`config.mk`:
```
export PLATFORM = ihp-sg13g2
export DESIGN_NAME = mem_bus_arbiter
export DESIGN_NICKNAME = d
export VERILOG_FILES = /design/src/rtl/mem_bus_arbiter.sv
export SDC_FILE = /design/constraint.sdc
export NUM_CORES = 1
export LEC_CHECK = 0
export ABC_CLOCK_PERIOD_IN_PS = 1430
export BUFFER_PORTS_ARGS = -buffer_cell sg13g2_buf_2
export CAP_MARGIN = 20
export CORE_MARGIN = 20
export CORE_UTILIZATION = 50
export DETAILED_ROUTE_END_ITERATION = 12
export PLACE_DENSITY = 0.81
export SLEW_MARGIN = 20
export SYNTH_ARGS = -nofsm -noshare
export SYNTH_HDL_FRONTEND = slang
export SYNTH_SLANG_ARGS = --single-unit
```
`constraint.sdc`:
```
create_clock -name clk -period 1.43 [get_ports clk]
set_input_delay 0.143 -clock clk [delete_from_list [all_inputs] [get_ports clk]]
set_output_delay 0.143 -clock clk [all_outputs]
set_load 0.02 [all_outputs]
```
`src/rtl/mem_bus_arbiter.sv`:
```
// mem_bus_arbiter
//   Shares one external memory port between the fetch stage (I side) and the
//   memory stage (D side). The D side has fixed priority. I is forced through
//   after STARVE_LIMIT D grants that happened while it was waiting. A bus
//   access that gets no acknowledge within TIMEOUT busy cycles is aborted
//   with a bus_err pulse.
//
//   Handshake: a requester raises *_req with its address, and data for a
//   store, and holds all of them stable until it sees its *_ready pulse. The
//   pulse lasts exactly one cycle and marks completion; rdata is valid from
//   that cycle on. On the bus side, mem_req and every mem_* field stay
//   constant from the first busy cycle until an edge samples mem_ack_n low
//   (or the access is aborted).
//
// Ports
//   clk, reset_x          rising-edge clock, asynchronous active-low reset
//   i_req/i_addr          fetch request and address (word reads only)
//   i_rdata/i_ready       fetched word, one-cycle completion pulse
//   d_req/d_write/d_size/d_addr/d_wdata   load/store request
//   d_rdata/d_ready       load data, one-cycle completion pulse
//   mem_req/mem_write/mem_size/mem_addr/mem_wdata   bus request fields
//   mem_rdata/mem_ack_n   bus read data, active-low acknowledge
//   bus_err               one-cycle pulse together with ready on a timeout abort
//   busy                  a bus access is in flight
module mem_bus_arbiter #(
  parameter int unsigned STARVE_LIMIT = 4,  // 1..15
  parameter int unsigned TIMEOUT      = 64  // 2..255
) (
  input  logic        clk,
  input  logic        reset_x,
  input  logic        i_req,
  input  logic [31:0] i_addr,
  output logic [31:0] i_rdata,
  output logic        i_ready,
  input  logic        d_req,
  input  logic        d_write,
  input  logic [1:0]  d_size,
  input  logic [31:0] d_addr,
  input  logic [31:0] d_wdata,
  output logic [31:0] d_rdata,
  output logic        d_ready,
  output logic        mem_req,
  output logic        mem_write,
  output logic [1:0]  mem_size,
  output logic [31:0] mem_addr,
  output logic [31:0] mem_wdata,
  input  logic [31:0] mem_rdata,
  input  logic        mem_ack_n,
  output logic        bus_err,
  output logic        busy
);

  typedef enum logic [1:0] {
    IDLE  = 2'd0,
    IBUSY = 2'd1,
    DBUSY = 2'd2
  } state_e;

  localparam logic [3:0] STARVE_MAX = 4'(STARVE_LIMIT);
  localparam logic [7:0] TMO_LAST   = 8'(TIMEOUT - 1);

  state_e      state_q, state_d;
  logic [3:0]  starve_q, starve_d;
  logic [7:0]  tmo_q, tmo_d;
  logic [31:0] i_rdata_q, i_rdata_d;
  logic [31:0] d_rdata_q, d_rdata_d;
  logic        i_ready_q, i_ready_d;
  logic        d_ready_q, d_ready_d;
  logic        bus_err_q, bus_err_d;
  logic        mem_req_q, mem_req_d;
  logic        mem_write_q, mem_write_d;
  logic [1:0]  mem_size_q, mem_size_d;
  logic [31:0] mem_addr_q, mem_addr_d;
  logic [31:0] mem_wdata_q, mem_wdata_d;

  // A requester still holds its req during its own ready cycle; masking it
  // there keeps a finished access from being granted a second time.
  logic i_req_eff, d_req_eff, force_i, grant_i, grant_d;

  assign i_req_eff = i_req & ~i_ready_q;
  assign d_req_eff = d_req & ~d_ready_q;
  assign force_i   = i_req_eff && (starve_q == STARVE_MAX);
  assign grant_i   = force_i || (i_req_eff && !d_req_eff);
  assign grant_d   = d_req_eff && !force_i;

  always_comb begin
    state_d     = state_q;
    starve_d    = starve_q;
    tmo_d       = tmo_q;
    i_rdata_d   = i_rdata_q;
    d_rdata_d   = d_rdata_q;
    i_ready_d   = 1'b0;
    d_ready_d   = 1'b0;
    bus_err_d   = 1'b0;
    mem_req_d   = mem_req_q;
    mem_write_d = mem_write_q;
    mem_size_d  = mem_size_q;
    mem_addr_d  = mem_addr_q;
    mem_wdata_d = mem_wdata_q;

    unique case (state_q)
      IDLE: begin
        // mem_ack_n is deliberately not looked at here.
        if (grant_i) begin
          state_d     = IBUSY;
          mem_req_d   = 1'b1;
          mem_write_d = 1'b0;
          mem_size_d  = 2'b10;
          mem_addr_d  = i_addr;
          mem_wdata_d = 32'h0;
          starve_d    = 4'd0;
          tmo_d       = 8'd0;
        end else if (grant_d) begin
          state_d     = DBUSY;
          mem_req_d   = 1'b1;
          mem_write_d = d_write;
          mem_size_d  = d_size;
          mem_addr_d  = d_addr;
          mem_wdata_d = d_wdata;
          tmo_d       = 8'd0;
          // Count only D grants that pass over a fetch that is really waiting.
          if (i_req_eff && (starve_q != STARVE_MAX)) begin
            starve_d = starve_q + 4'd1;
          end
        end
      end

      IBUSY, DBUSY: begin
        if (!mem_ack_n) begin
          state_d     = IDLE;
          mem_req_d   = 1'b0;
          mem_write_d = 1'b0;
          tmo_d       = 8'd0;
          if (state_q == IBUSY) begin
            i_rdata_d = mem_rdata;
            i_ready_d = 1'b1;
          end else begin
            d_ready_d = 1'b1;
            if (!mem_write_q) begin
              d_rdata_d = mem_rdata;
            end
          end
        end else if (tmo_q == TMO_LAST) begin
          // Abort: finish the requester with zeroed data so the pipeline
          // does not stall forever on a dead bus.
          state_d     = IDLE;
          mem_req_d   = 1'b0;
          mem_write_d = 1'b0;
          tmo_d       = 8'd0;
          bus_err_d   = 1'b1;
          if (state_q == IBUSY) begin
            i_rdata_d = 32'h0;
            i_ready_d = 1'b1;
          end else begin
            d_rdata_d = 32'h0;
            d_ready_d = 1'b1;
          end
        end else begin
          tmo_d = tmo_q + 8'd1;
        end
      end

      default: begin
        state_d = IDLE;
      end
    endcase
  end

  always_ff @(posedge clk or negedge reset_x) begin
    if (!reset_x) begin
      state_q     <= IDLE;
      starve_q    <= 4'd0;
      tmo_q       <= 8'd0;
      i_rdata_q   <= 32'h0;
      d_rdata_q   <= 32'h0;
      i_ready_q   <= 1'b0;
      d_ready_q   <= 1'b0;
      bus_err_q   <= 1'b0;
      mem_req_q   <= 1'b0;
      mem_write_q <= 1'b0;
      mem_size_q  <= 2'b00;
      mem_addr_q  <= 32'h0;
      mem_wdata_q <= 32'h0;
    end else begin
      state_q     <= state_d;
      starve_q    <= starve_d;
      tmo_q       <= tmo_d;
      i_rdata_q   <= i_rdata_d;
      d_rdata_q   <= d_rdata_d;
      i_ready_q   <= i_ready_d;
      d_ready_q   <= d_ready_d;
      bus_err_q   <= bus_err_d;
      mem_req_q   <= mem_req_d;
      mem_write_q <= mem_write_d;
      mem_size_q  <= mem_size_d;
      mem_addr_q  <= mem_addr_d;
      mem_wdata_q <= mem_wdata_d;
    end
  end

  assign i_rdata   = i_rdata_q;
  assign d_rdata   = d_rdata_q;
  assign i_ready   = i_ready_q;
  assign d_ready   = d_ready_q;
  assign bus_err   = bus_err_q;
  assign mem_req   = mem_req_q;
  assign mem_write = mem_write_q;
  assign mem_size  = mem_size_q;
  assign mem_addr  = mem_addr_q;
  assign mem_wdata = mem_wdata_q;
  assign busy      = (state_q == IBUSY) || (state_q == DBUSY);

endmodule

```
Word-level counts from Yosys, hierarchy flattened
Cells that the tools add are included.
Operators by class
  eq/ne operators: 12
  shift-type cells: 0
  $lt $le $gt $ge: 0
  $mul: 0
  add/subtract/negate cells: 2
  div/mod/pow operators: 0
  reduce and logical (&&, ||, !) cells: 21
  multiplexer cells: 47
  bitwise gates (word level): 4
Operators with widths (number)
  $mux W32: 13
  $mux W8: 4
  $mux W1: 17
  $pmux W8 S2: 1
  $mux W2: 6
  $mux W4: 3
  $add A8 B1 Y8 const B: 1
  $eq A8 B6 Y1 const B: 1
  $ne A2 B2 Y1 const B: 4
  $reduce_bool A2 Y1: 4
  $ne A3 B3 Y1 const B: 2
  $reduce_and A2 Y1: 3
  $reduce_and A3 Y1: 2
  $reduce_and A5 Y1: 1
  $add A4 B1 Y4 const B: 1
  $eq A4 B3 Y1 const B: 1
  $logic_and A1 B1 Y1: 4
  $ne A4 B3 Y1 const B: 1
  $pmux W1 S2: 2
  $pmux W2 S2: 1
  $reduce_and A4 Y1: 1
  $and A1 B1 Y1: 2
  $eq A2 B1 Y1 const B: 1
  $eq A2 B2 Y1 const B: 1
  6 further kinds: 9
Storage, ports and cells
  register bits after elaboration: 149
  input port bits: 136
  memories kept: 0
  output and inout bits: 136
  ROM bits: 0
  memory bits (writable): 0
  word-level logic and storage cells: 99
  latch bits: 0

Longest topological paths before layout
Gate-level depths: netlist of run 1.
  word-level depth: 8
  mapped depth: 8
  mapped depth without buffers: 5

Least setup slack after synthesis of run 1
OpenSTA, ideal clock, no wires.
  kind: reg2reg
  from: reg tmo_q[0]
  to: reg d_rdata_q[10] (netlist: d_rdata[10])
  path buffers: 3
  setup time: 119 ps
  arrival: 1104 ps
  setup slack: 207 ps
  stages on the path, launching flop included: 9
  path through: dfrbpq_1 buf_8 nand4_1 nor4_2 a21oi_2 or2_1 buf_4 buf_8 a21o_1
Between the ends
  longest elaborated chain between the ends: 3
  elaborated cells between the ends (all ways): 4
  those cells by class: 3 x eq/ne; 1 x reduce/logical
RTL lines
  start: declaration: RTL line 64  | logic [7:0] tmo_q, tmo_d;
  start signal: assignment: RTL line 187  | tmo_q <= tmo_d;
  $eq A8 B6 Y1 (*): RTL line 143  | end else if (tmo_q == TMO_LAST) begin
  $ne A2 B2 Y1 (no line) / $ne A2 B1 Y1 (equally long branches)
  $reduce_and A5 Y1 (no line) (*)
  end signal: assignment: RTL line 189  | d_rdata_q <= d_rdata_d;
  end: declaration: RTL line 66  | logic [31:0] d_rdata_q, d_rdata_d;
Mark *: on every way between the ends. The rest lies on a longest branch, timed or not.
A chain may end at the register's enable or synchronous reset.

Worst setup path in the final report of run 1
  from: reg state_q[1]
  to: out busy
Between the ends
  longest elaborated chain between the ends: 2
  elaborated cells between the ends (all ways): 3
  those cells by class: 2 x eq/ne; 1 x reduce/logical
RTL lines
  start: declaration: RTL line 62  | state_e state_q, state_d;
  start signal: assignment: RTL line 185  | state_q <= state_d;
  $eq A2 B1 Y1 / $eq A2 B2 Y1 (equally long branches): RTL line 211  | assign busy = (state_q == IBUSY) || (state_q == DBUSY);
  $logic_or A1 B1 Y1 (*): RTL line 211
  end: declaration: RTL line 50  | output logic busy
Marks and branches as above.

==> results of run 1 <==
## registers in the layout (all words and copies together), names as in the netlist
| signal | cells |
|---|---|
| mem_req | 1 |
| i_rdata | 32 |
| mem_write | 1 |
| starve_q | 4 |
| mem_size | 2 |
| d_ready | 1 |
| mem_addr | 32 |
| state_q | 2 |
| tmo_q | 8 |
| d_rdata | 32 |
| i_ready | 1 |
| bus_err | 1 |
| mem_wdata | 32 |
## layout by cell type (no fill, tap or decap), types with 20 or more instances in the layout
cell type and count:
dfrbpq_1 149, a21o_1 20, buf_1 84, a22oi_1 33, nand2_1 127, a21oi_1 36, dlygate4sd3_1 130, buf_8 34
inv_1 103, buf_2 284, o21ai_1 112
## logic make-up (layout without fill, tap and decap cells)
| group | after synthesis | in the layout | share of synthesized area [%] |
|---|---|---|---|
| xor gates and xnor gates | 2 | 2 | 0.2460 |
| muxes | 2 | 2 | 0.3075 |
| and+or+nand+nor | 193 | 193 | 13.07 |
| AOI/OAI and AO/OA | 202 | 202 | 16.69 |
| buffers and inverters | 139 | 658 | 7.827 |
| DFF | 149 | 149 | 61.86 |
## stage by stage
| step | instance area, µm² | setup WS (ps) | instances | power [mW] |
|---|---|---|---|---|
| 6_report | 18380 | 71.64 | 1206 | 19.10 |
| 5_1_grt | 18380 | 1.050 | 1206 | 19.81 |
| 4_1_cts | 18330 | 64.12 | 1201 | 18.65 |
| 3_5_place_dp | 14640 | 83.33 | 1011 | 13.62 |
| 3_3_place_gp | 14640 | 140.8 | 1011 | 13.48 |
| 2_1_floorplan | 11800 | 207.0 | 687 | 11.29 |
## per-layer routing
layer	routed length, µm	GRT usage [%]	up-vias
Metal1	-	-	3415
Metal4	4151	2.123	2
Metal2	22030	40.33	3614
Metal5	5	0	-
Metal3	13500	16.29	484
## layout make-up
| class | instances | share of cell area, % |
|---|---|---|
| sequential | 149 | 39.71 |
| timing repair buffer | 506 | 29.56 |
| clock inverter | 11 | 0.3257 |
| inverter | 92 | 2.724 |
| clock buffer | 49 | 8.182 |
| multi-input combinational | 399 | 19.50 |
## worst register-to-register path, stage by stage, from the launching register on
cell      delay, ps
dfrbpq_1        230
nand4_1         190
nor4_2          200
a21oi_2         100
or2_2           200
buf_1           150
a21o_1          150
## cell usage after synthesis, types with 12 or more instances
library cell	count
a21o_1	20
a21oi_1	36
a22oi_1	33
buf_1	29
buf_2	14
dfrbpq_1	149
inv_1	92
nand2_1	128
nor2_1	12
nor3_1	19
o21ai_1	112
## path summary, 6_finish.rpt
check                                        start                   endpoint  slack, ps  cells after the start
max                         state_q[1]$_DFFE_PN0P_                       busy         70                      5
min reg2reg                i_rdata[23]$_DFFE_PN0P_    i_rdata[23]$_DFFE_PN0P_        280                      2
min in group asynchronous                  reset_x  mem_wdata[25]$_DFFE_PN0P_         40                      1
max in group asynchronous                  reset_x    i_rdata[27]$_DFFE_PN0P_        840                      3
max reg2reg                   tmo_q[1]$_DFFE_PN0P_    d_rdata[14]$_DFFE_PN0P_         80                      6
min                                  mem_rdata[11]    i_rdata[11]$_DFFE_PN0P_         30                      3
## where the power goes
part / internal, mW / switching, mW
Sequential: 8.09 / 0.739
Combinational: 2.06 / 3.34
Clock: 3.34 / 1.53
Total: 13.5 / 5.61
## what timing repair did
item / CTS / global route
gates resized for setup: 0 / 5
hold buffers: 130 / 0
endpoints found under the setup margin: 0 / 35
setup buffers: 0 / 5
endpoints found under the hold margin: 112 / 0
==> out/qor.yml, run 1 <==
cp.required_ps: 1290
hp-class: "in -> reg"
fin_crit_sh_pct: 94.99
cts-root-buf: "buf_8"
slew_violations: 0
final_util_pct: 81.44
synth_area_mm2: 0.01180
first_pass_iters: 4
yosys_warnings: 1
n_antenna_cell: 0
cts_buffer_depth: 3
ys.flop_type: "dfrbpq_1"
p_per_area_mw_per_mm2: 1039
synth_seq_cells: 149
ant_nets: 0
die_h_um: 193.6
cts.htree.levels: 5
status: "finished, violations left"
dp_hpwl_mm: 24.41
grt_max_degree: 17
insertion_delay_ps: 380
critPathArrivalTime_ps: 1220
seq_area_frac_synth_pct: 61.86
syn_nets: 823
initial_core_util_pct: 52.28
tap_cells: 0
p_leak_nw: 467.1
cp-end-kind: "output port"
seqCellArea_mm2: 0.007299
overflow: 0
drt_wl_total_mm: 39.68
relSlewSlack_pct: 89.32
finalHoldWorstSlack_ps: 33.61
cp-start-kind: "register"
fillers: 747
post_drt_wl_per_cell_um: 32.91
synth.largest_area_cell: "dfrbpq_1"
max_stage_delay_ps: 250
multi_input_area_mm2: 0.003585
cts_buffers: 49
syn_to_final_growth_pct: 55.78
worstSetupPathType: "reg -> out"
netlist.area_leader.share_pct: 61.86
critPathBufInv: 3
finalSetupViolCount: 0
synth_cell_types: 27
vias_per_cell: 6.231
fmax_mhz: 736.2
path_clk_slew_ps: 20
fin_setup_tns_ps: 0
syn_area_per_cell_um2: 17.18
syn-instance-count: 687
drt_iter0_markers: 796
synth_area_leaders: "dfrbpq_1 (62%), o21ai_1 (8.6%), nand2_1 (7.9%)"
tightestPinTransition_ps: 267.7
crit_top_cell: "buf_1"
path_delay_family: "buffers and inverters"
io_pins: 272
irDropWorstVdd_mv: 23.82
final_layout_size_suffix_gt1_share_pct: 28.77
die_w_um: 193.6
grt_pass1_wl_mm: 56.97
violations: "max-fanout violations"
rsz0062_at_grt: "false"
cpMaxStageDelayCell: "dfrbpq_1"
fin_crit_ps: 1358
drv_cap: 0
crit_fanout: 8
die_area_mm2: 0.03749
antenna_found_initial: 0
worst_clock_skew_ps: 12.50
drcViolationCount: 0
coreArea_mm2: 0.02257
cts_tree: "done"
drv_fanout: 1
nets: 1333
portBuffers: 271
path_cells: "buf_1 > nand2b_1 > buf_1 > nand2_1 > buf_2"
grt_usage_pct: 13.93
grt_pass1_vias: 7145
place_congestion: 0.5973
clock-sinks: 149
rows: 39
finalHoldViolations: 0
num_vias: 7515
Power figures use the tool's default switching activity.
==> run 2, diff against run 1 <==
--- a/config.mk
+++ b/config.mk
@@ -11,7 +11,9 @@
 export CORE_MARGIN = 20
 export CORE_UTILIZATION = 50
 export DETAILED_ROUTE_END_ITERATION = 12
+export GPL_ROUTABILITY_DRIVEN = 0
 export PLACE_DENSITY = 0.81
+export REMOVE_ABC_BUFFERS = 1
 export SLEW_MARGIN = 20
 export SYNTH_ARGS = -nofsm -noshare
 export SYNTH_HDL_FRONTEND = slang
==> out/qor.yml, run 2 (synthesis results as in run 1) <==
status: "finished, violations left"
violations: "max-fanout violations"
critPathArrivalTime_ps: 1620  # +400 ps
fin_crit_ps: 1374  # +15.54 ps
crit_end: "d_rdata[10]$_DFFE_PN0P_"
cp-start-kind: "register"
p_total_mw: 18.98  # -0.63%
finalHoldWorstSlack_ps: 32.24  # -1.370 ps
grt_max_degree: 17  # unchanged
drt_iter0_markers: 745  # -6.4%
wl_metal4_mm: 4.026  # -3.0%
r2r_slack_ps: 60  # -20 ps
antenna_found_initial: 0  # unchanged
cts_buffers: 49  # unchanged
crit_fanout: 7  # -1
vias_per_cell: 6.224  # -0.12%
reg2reg_depth: 7  # +1
syn_to_final_growth_pct: 55.18
cts-root-buf: "buf_8"
clock-sinks: 149  # unchanged
tightestPinTransition_ps: 301.4  # +33.69 ps
drv_cap: 0  # unchanged
tap_cells: 0  # unchanged
dp_hpwl_mm: 24.02  # -1.6%
grt_pass1_wl_mm: 54.84  # -3.7%
overflow: 0  # unchanged
dpl_cell_area_mm2: 0.01458  # -0.45%
layout_common_cells: "buf_2 (288), dfrbpq_1 (149), dlygate4sd3_1 (130)"
worst_clock_skew_ps: 9.592  # -2.907 ps
nets: 1330  # -0.23%
hp-class: "in -> reg"
final_layout_size_suffix_gt1_share_pct: 28.60  # -0.18 points
n_antenna_cell: 0  # unchanged
fin_crit_sh_pct: 96.08  # +1.1 points
cp-end-kind: "register"
final_area_mm2: 0.01831  # -0.39%
mostFrequentLayoutCell: "buf_2"
irDropWorstVdd_mv: 12.19  # -49%
r2r_end: "d_rdata[10]$_DFFE_PN0P_"
io_pins: 272  # unchanged
fin_setup_tns_ps: 0  # unchanged
relSlewSlack_pct: 87.98  # -1.3 points
cts.htree.levels: 5  # unchanged
insertion_delay_ps: 370  # about the same
wl_metal2_mm: 21.28  # -3.4%
path_clk_slew_ps: 30  # about the same
cts_buffer_depth: 3  # unchanged
final_util_pct: 81.13  # -0.31 points
coreArea_mm2: 0.02257  # unchanged
worstSetupPathType: "reg -> reg"
die_h_um: 193.6  # unchanged
grt_usage_pct: 13.32  # -0.61 points
finalHoldViolations: 0  # unchanged
post_drt_wl_per_cell_um: 32.10  # -2.5%
rows: 39  # unchanged
grt_pass1_vias: 6973  # -2.4%
initial_core_util_pct: 52.28  # unchanged
fmax_mhz: 727.9  # -1.1%
rr_startpoint: "tmo_q[1]$_DFFE_PN0P_"
first_pass_iters: 4  # unchanged
slew_violations: 0  # unchanged
ant_nets: 0  # unchanged
drcViolationCount: 0  # unchanged
p_per_area_mw_per_mm2: 1036  # -0.25%
finalSetupViolCount: 0  # unchanged
die_area_mm2: 0.03749  # unchanged
cts_tree: "done"
fillers: 752  # +0.67%
wl_metal3_mm: 13.31  # -1.4%
num_vias: 7487  # -0.37%
drt_wl_total_mm: 38.62  # -2.7%
crit_path_start: "tmo_q[1]$_DFFE_PN0P_"
drv_fanout: 1  # unchanged
portBuffers: 271  # unchanged
die_w_um: 193.6  # unchanged
p_leak_nw: 471.7  # +0.98%
cp.required_ps: 1680  # +390 ps
## run 2: cell count changes in the layout (fill, tap and decap cells not counted), sizes merged
cell / previous run / this run
buf: 425 / 422
## run 2: layer usage
metal   up-vias  GRT usage, %  share of wire (%)
Metal1     3409             -                  -
Metal3      508         15.74                 34
Metal4        2         1.991                 10
Metal5        -             0             0.0026
Metal2     3568         38.39                 55
## run 2: timing repair
action / 4_1_cts / 5_1_grt
gates cloned: 0 / 0
pin swaps: 1 / 3
hold buffers: 130 / 0
gates resized for setup: 0 / 2
setup endpoints to repair: 3 / 42
setup buffers: 1 / 4
hold endpoints to repair: 118 / 0
## run 2: area by class of cell
type	count	area, µm²	area share (%)
Sequential cell	149	7299	39.86
Timing Repair Buffer	503	5367	29.31
Multi-Input combinational cell	399	3582	19.56
Clock buffer	49	1504	8.214
Inverter	92	500.8	2.735
Clock inverter	11	59.88	0.3270
## run 2: per-stage QoR
stage               instances  setup slack [ps]
CTS                      1199             28.65
detailed placement       1008            -28.48
floorplan                 640             -1629
finish                   1203             56.10
global placement         1008             90.67
global route             1203            -8.717
## run 2: worst min path at each step
stage,cells past startpoint,slack [ps],endpoint,start
finish,3,30,mem_size[1]$_DFFE_PN0P_,d_size[1]
global route,3,10,mem_size[1]$_DFFE_PN0P_,d_size[1]
floorplan,1,220,d_ready$_DFF_PN0_,mem_ack_n
CTS,3,4,mem_size[1]$_DFFE_PN0P_,d_size[1]
detailed placement,2,270,mem_wdata[25]$_DFFE_PN0P_,mem_wdata[25]$_DFFE_PN0P_
global placement,2,270,mem_wdata[31]$_DFFE_PN0P_,mem_wdata[31]$_DFFE_PN0P_
## run 2: power breakdown
part           switching [mW]  total [mW]  internal [mW]
registers               0.677        8.77           8.09
logic                    3.31        5.33           2.02
clock network            1.54        4.88           3.34
## run 2: critical path, cell delays in order (launching register included)
cell and delay [ps]:
dfrbpq_1 240, nand4_1 120, buf_2 120, nor4_2 160, a21oi_2 130, or2_2 190, buf_1 150, a21o_1 150
==> run 3, diff against run 2 <==
--- a/config.mk
+++ b/config.mk
@@ -8,11 +8,13 @@
 export ABC_CLOCK_PERIOD_IN_PS = 1430
 export BUFFER_PORTS_ARGS = -buffer_cell sg13g2_buf_2
 export CAP_MARGIN = 20
+export CELL_PAD_IN_SITES_DETAIL_PLACEMENT = 1
+export CELL_PAD_IN_SITES_GLOBAL_PLACEMENT = 1
 export CORE_MARGIN = 20
-export CORE_UTILIZATION = 50
+export CORE_UTILIZATION = 39
 export DETAILED_ROUTE_END_ITERATION = 12
 export GPL_ROUTABILITY_DRIVEN = 0
-export PLACE_DENSITY = 0.81
+export PLACE_DENSITY = 0.82
 export REMOVE_ABC_BUFFERS = 1
 export SLEW_MARGIN = 20
 export SYNTH_ARGS = -nofsm -noshare
==> out/qor.yml, run 3 (synthesis results as in run 1) <==
hp-class: "in -> reg"
p_total_mw: 19.23  # +1.3%
io_pins: 272  # unchanged
place_inst: 1008  # unchanged
num_vias: 7172  # -4.2%
metal2_usage_pct: 34.24  # -4.1 points
fin_crit_ps: 1384  # +9.963 ps
setup_ws_ps: 46.14  # -9.963 ps
fmax_mhz: 722.6  # -0.72%
cts_buffer_depth: 3  # unchanged
final_layout_size_suffix_gt1_share_pct: 29.38  # +0.79 points
tightestPinTransition_ps: 276.2  # -25.20 ps
worstSetupPathType: "reg -> reg"
grt_max_degree: 17  # unchanged
first_pass_iters: 4  # unchanged
drt_iter0_markers: 430  # -42%
finalHoldViolations: 0  # unchanged
insertion_delay_ps: 370  # about the same
cts_buffers: 49  # unchanged
cp.required_ps: 1680  # about the same
cts_tree: "done"
clock-sinks: 149  # unchanged
portBuffers: 271  # unchanged
nets: 1325  # -0.38%
grt_pass1_vias: 7377  # +5.8%
post_drt_wl_per_cell_um: 35.22  # +9.7%
final_area_mm2: 0.01836  # +0.24%
multi_input_area_mm2: 0.003587  # +0.15%
initial_core_util_pct: 39.93  # -12 points
drt_wl_total_mm: 42.19  # +9.3%
finalHoldWorstSlack_ps: 49.81  # +17.57 ps
grt_pass1_wl_mm: 60.89  # +11%
grt_util_metal4_pct: 0.9354  # -1.1 points
overflow: 0  # unchanged
cts.htree.levels: 5  # unchanged
die_w_um: 214.0  # +10%
cp-end-kind: "register"
drv_fanout: 1  # unchanged
dp_hpwl_mm: 26.01  # +8.3%
rows: 45  # +15%
busiest_layer: "Metal2"
irDropWorstVdd_mv: 12.98  # +6.6%
cp-start-kind: "register"
vias_per_cell: 5.987  # -3.8%
drcViolationCount: 0  # unchanged
n_antenna_cell: 0  # unchanged
worst_clock_skew_ps: 10.44  # +0.8493 ps
fin_crit_sh_pct: 96.77  # +0.70 points
seqCellArea_mm2: 0.007299  # unchanged
mostFrequentLayoutCell: "buf_2"
p_per_area_mw_per_mm2: 1048  # +1.1%
grtUsagemetal3_pct: 15.17  # -0.57 points
slew_violations: 0  # unchanged
crit_fanout: 7  # unchanged
final_util_pct: 62.11  # -19 points
die_h_um: 214.0  # +10%
stdcell_count: 1198  # -0.42%
drv_cap: 0  # unchanged
grt_usage_pct: 12.00  # -1.3 points
p_leak_nw: 735.9  # +56%
ant_nets: 0  # unchanged
status: "finished, violations left"
violations: "max-fanout violations"
path_clk_slew_ps: 30  # about the same
cts-root-buf: "buf_8"
die_area_mm2: 0.04577  # +22%
tap_cells: 0  # unchanged
dpl_cell_area_mm2: 0.01467  # +0.62%
relSlewSlack_pct: 88.98  # +1.0 points
antenna_found_initial: 0  # unchanged
dpl_worst_slack_ps: 45.46  # +73.94 ps
fin_setup_tns_ps: 0  # unchanged
critPathArrivalTime_ps: 1640  # +20 ps
coreArea_mm2: 0.02956  # +31%
fillers: 1899  # +150%
syn_to_final_growth_pct: 55.55
layout_common_cells: "buf_2 (287), dfrbpq_1 (149), nand2_1 (128), dlygate4sd3_1 (128), o21ai_1 (112)"
finalSetupViolCount: 0  # unchanged
==> run 3: path summary, 6_finish.rpt <==
path | cells after the start | startpoint | to | slack, ps
setup / recovery | 6 | tmo_q[1]$_DFFE_PN0P_ | d_rdata[31]$_DFFE_PN0P_ | 50
max in group asynchronous | 3 | reset_x | mem_addr[5]$_DFFE_PN0P_ | 840
hold reg to reg | 2 | mem_size[0]$_DFFE_PN0P_ | mem_size[0]$_DFFE_PN0P_ | 280
min in group asynchronous | 1 | reset_x | mem_wdata[28]$_DFFE_PN0P_ | 60
hold / removal | 3 | i_addr[11] | mem_addr[11]$_DFFE_PN0P_ | 50
setup reg to reg | 6 | tmo_q[1]$_DFFE_PN0P_ | d_rdata[31]$_DFFE_PN0P_ | 50
==> run 3: final cells by class <==
| type | instances | area share [%] |
|---|---|---|
| clock buffers | 49 | 8.194 |
| clock inverters | 11 | 0.3262 |
| inverters | 92 | 2.728 |
| multi-input cells | 399 | 19.54 |
| flip-flops and latches | 149 | 39.76 |
| repair buffers | 498 | 29.45 |
==> run 3: where the power goes <==
group,switching (mW),internal [mW]
clock network,1.54,3.34
registers,0.743,8.09
logic,3.41,2.10
==> run 3: timing repair <==
action / CTS / global route
hold buffers: 128 / 0
setup buffers: 0 / 2
resized for setup: 0 / 9
endpoints found under the hold margin: 113 / 0
endpoints found under the setup margin: 0 / 53
==> run 3: worst max-delay path, stage by stage (launching register included) <==
cell and delay (ps):
dfrbpq_1 240, nand4_1 190, nor4_2 200, a21oi_2 120, or2_2 210, buf_1 150
a21o_1 150
==> run 3: routing by layer <==
layer / up-vias / routed length [µm]
Metal1: 3401 / -
Metal2: 3559 / 24790
Metal3: 212 / 15400
Metal4: 0 / 2000
Metal5: - / 0
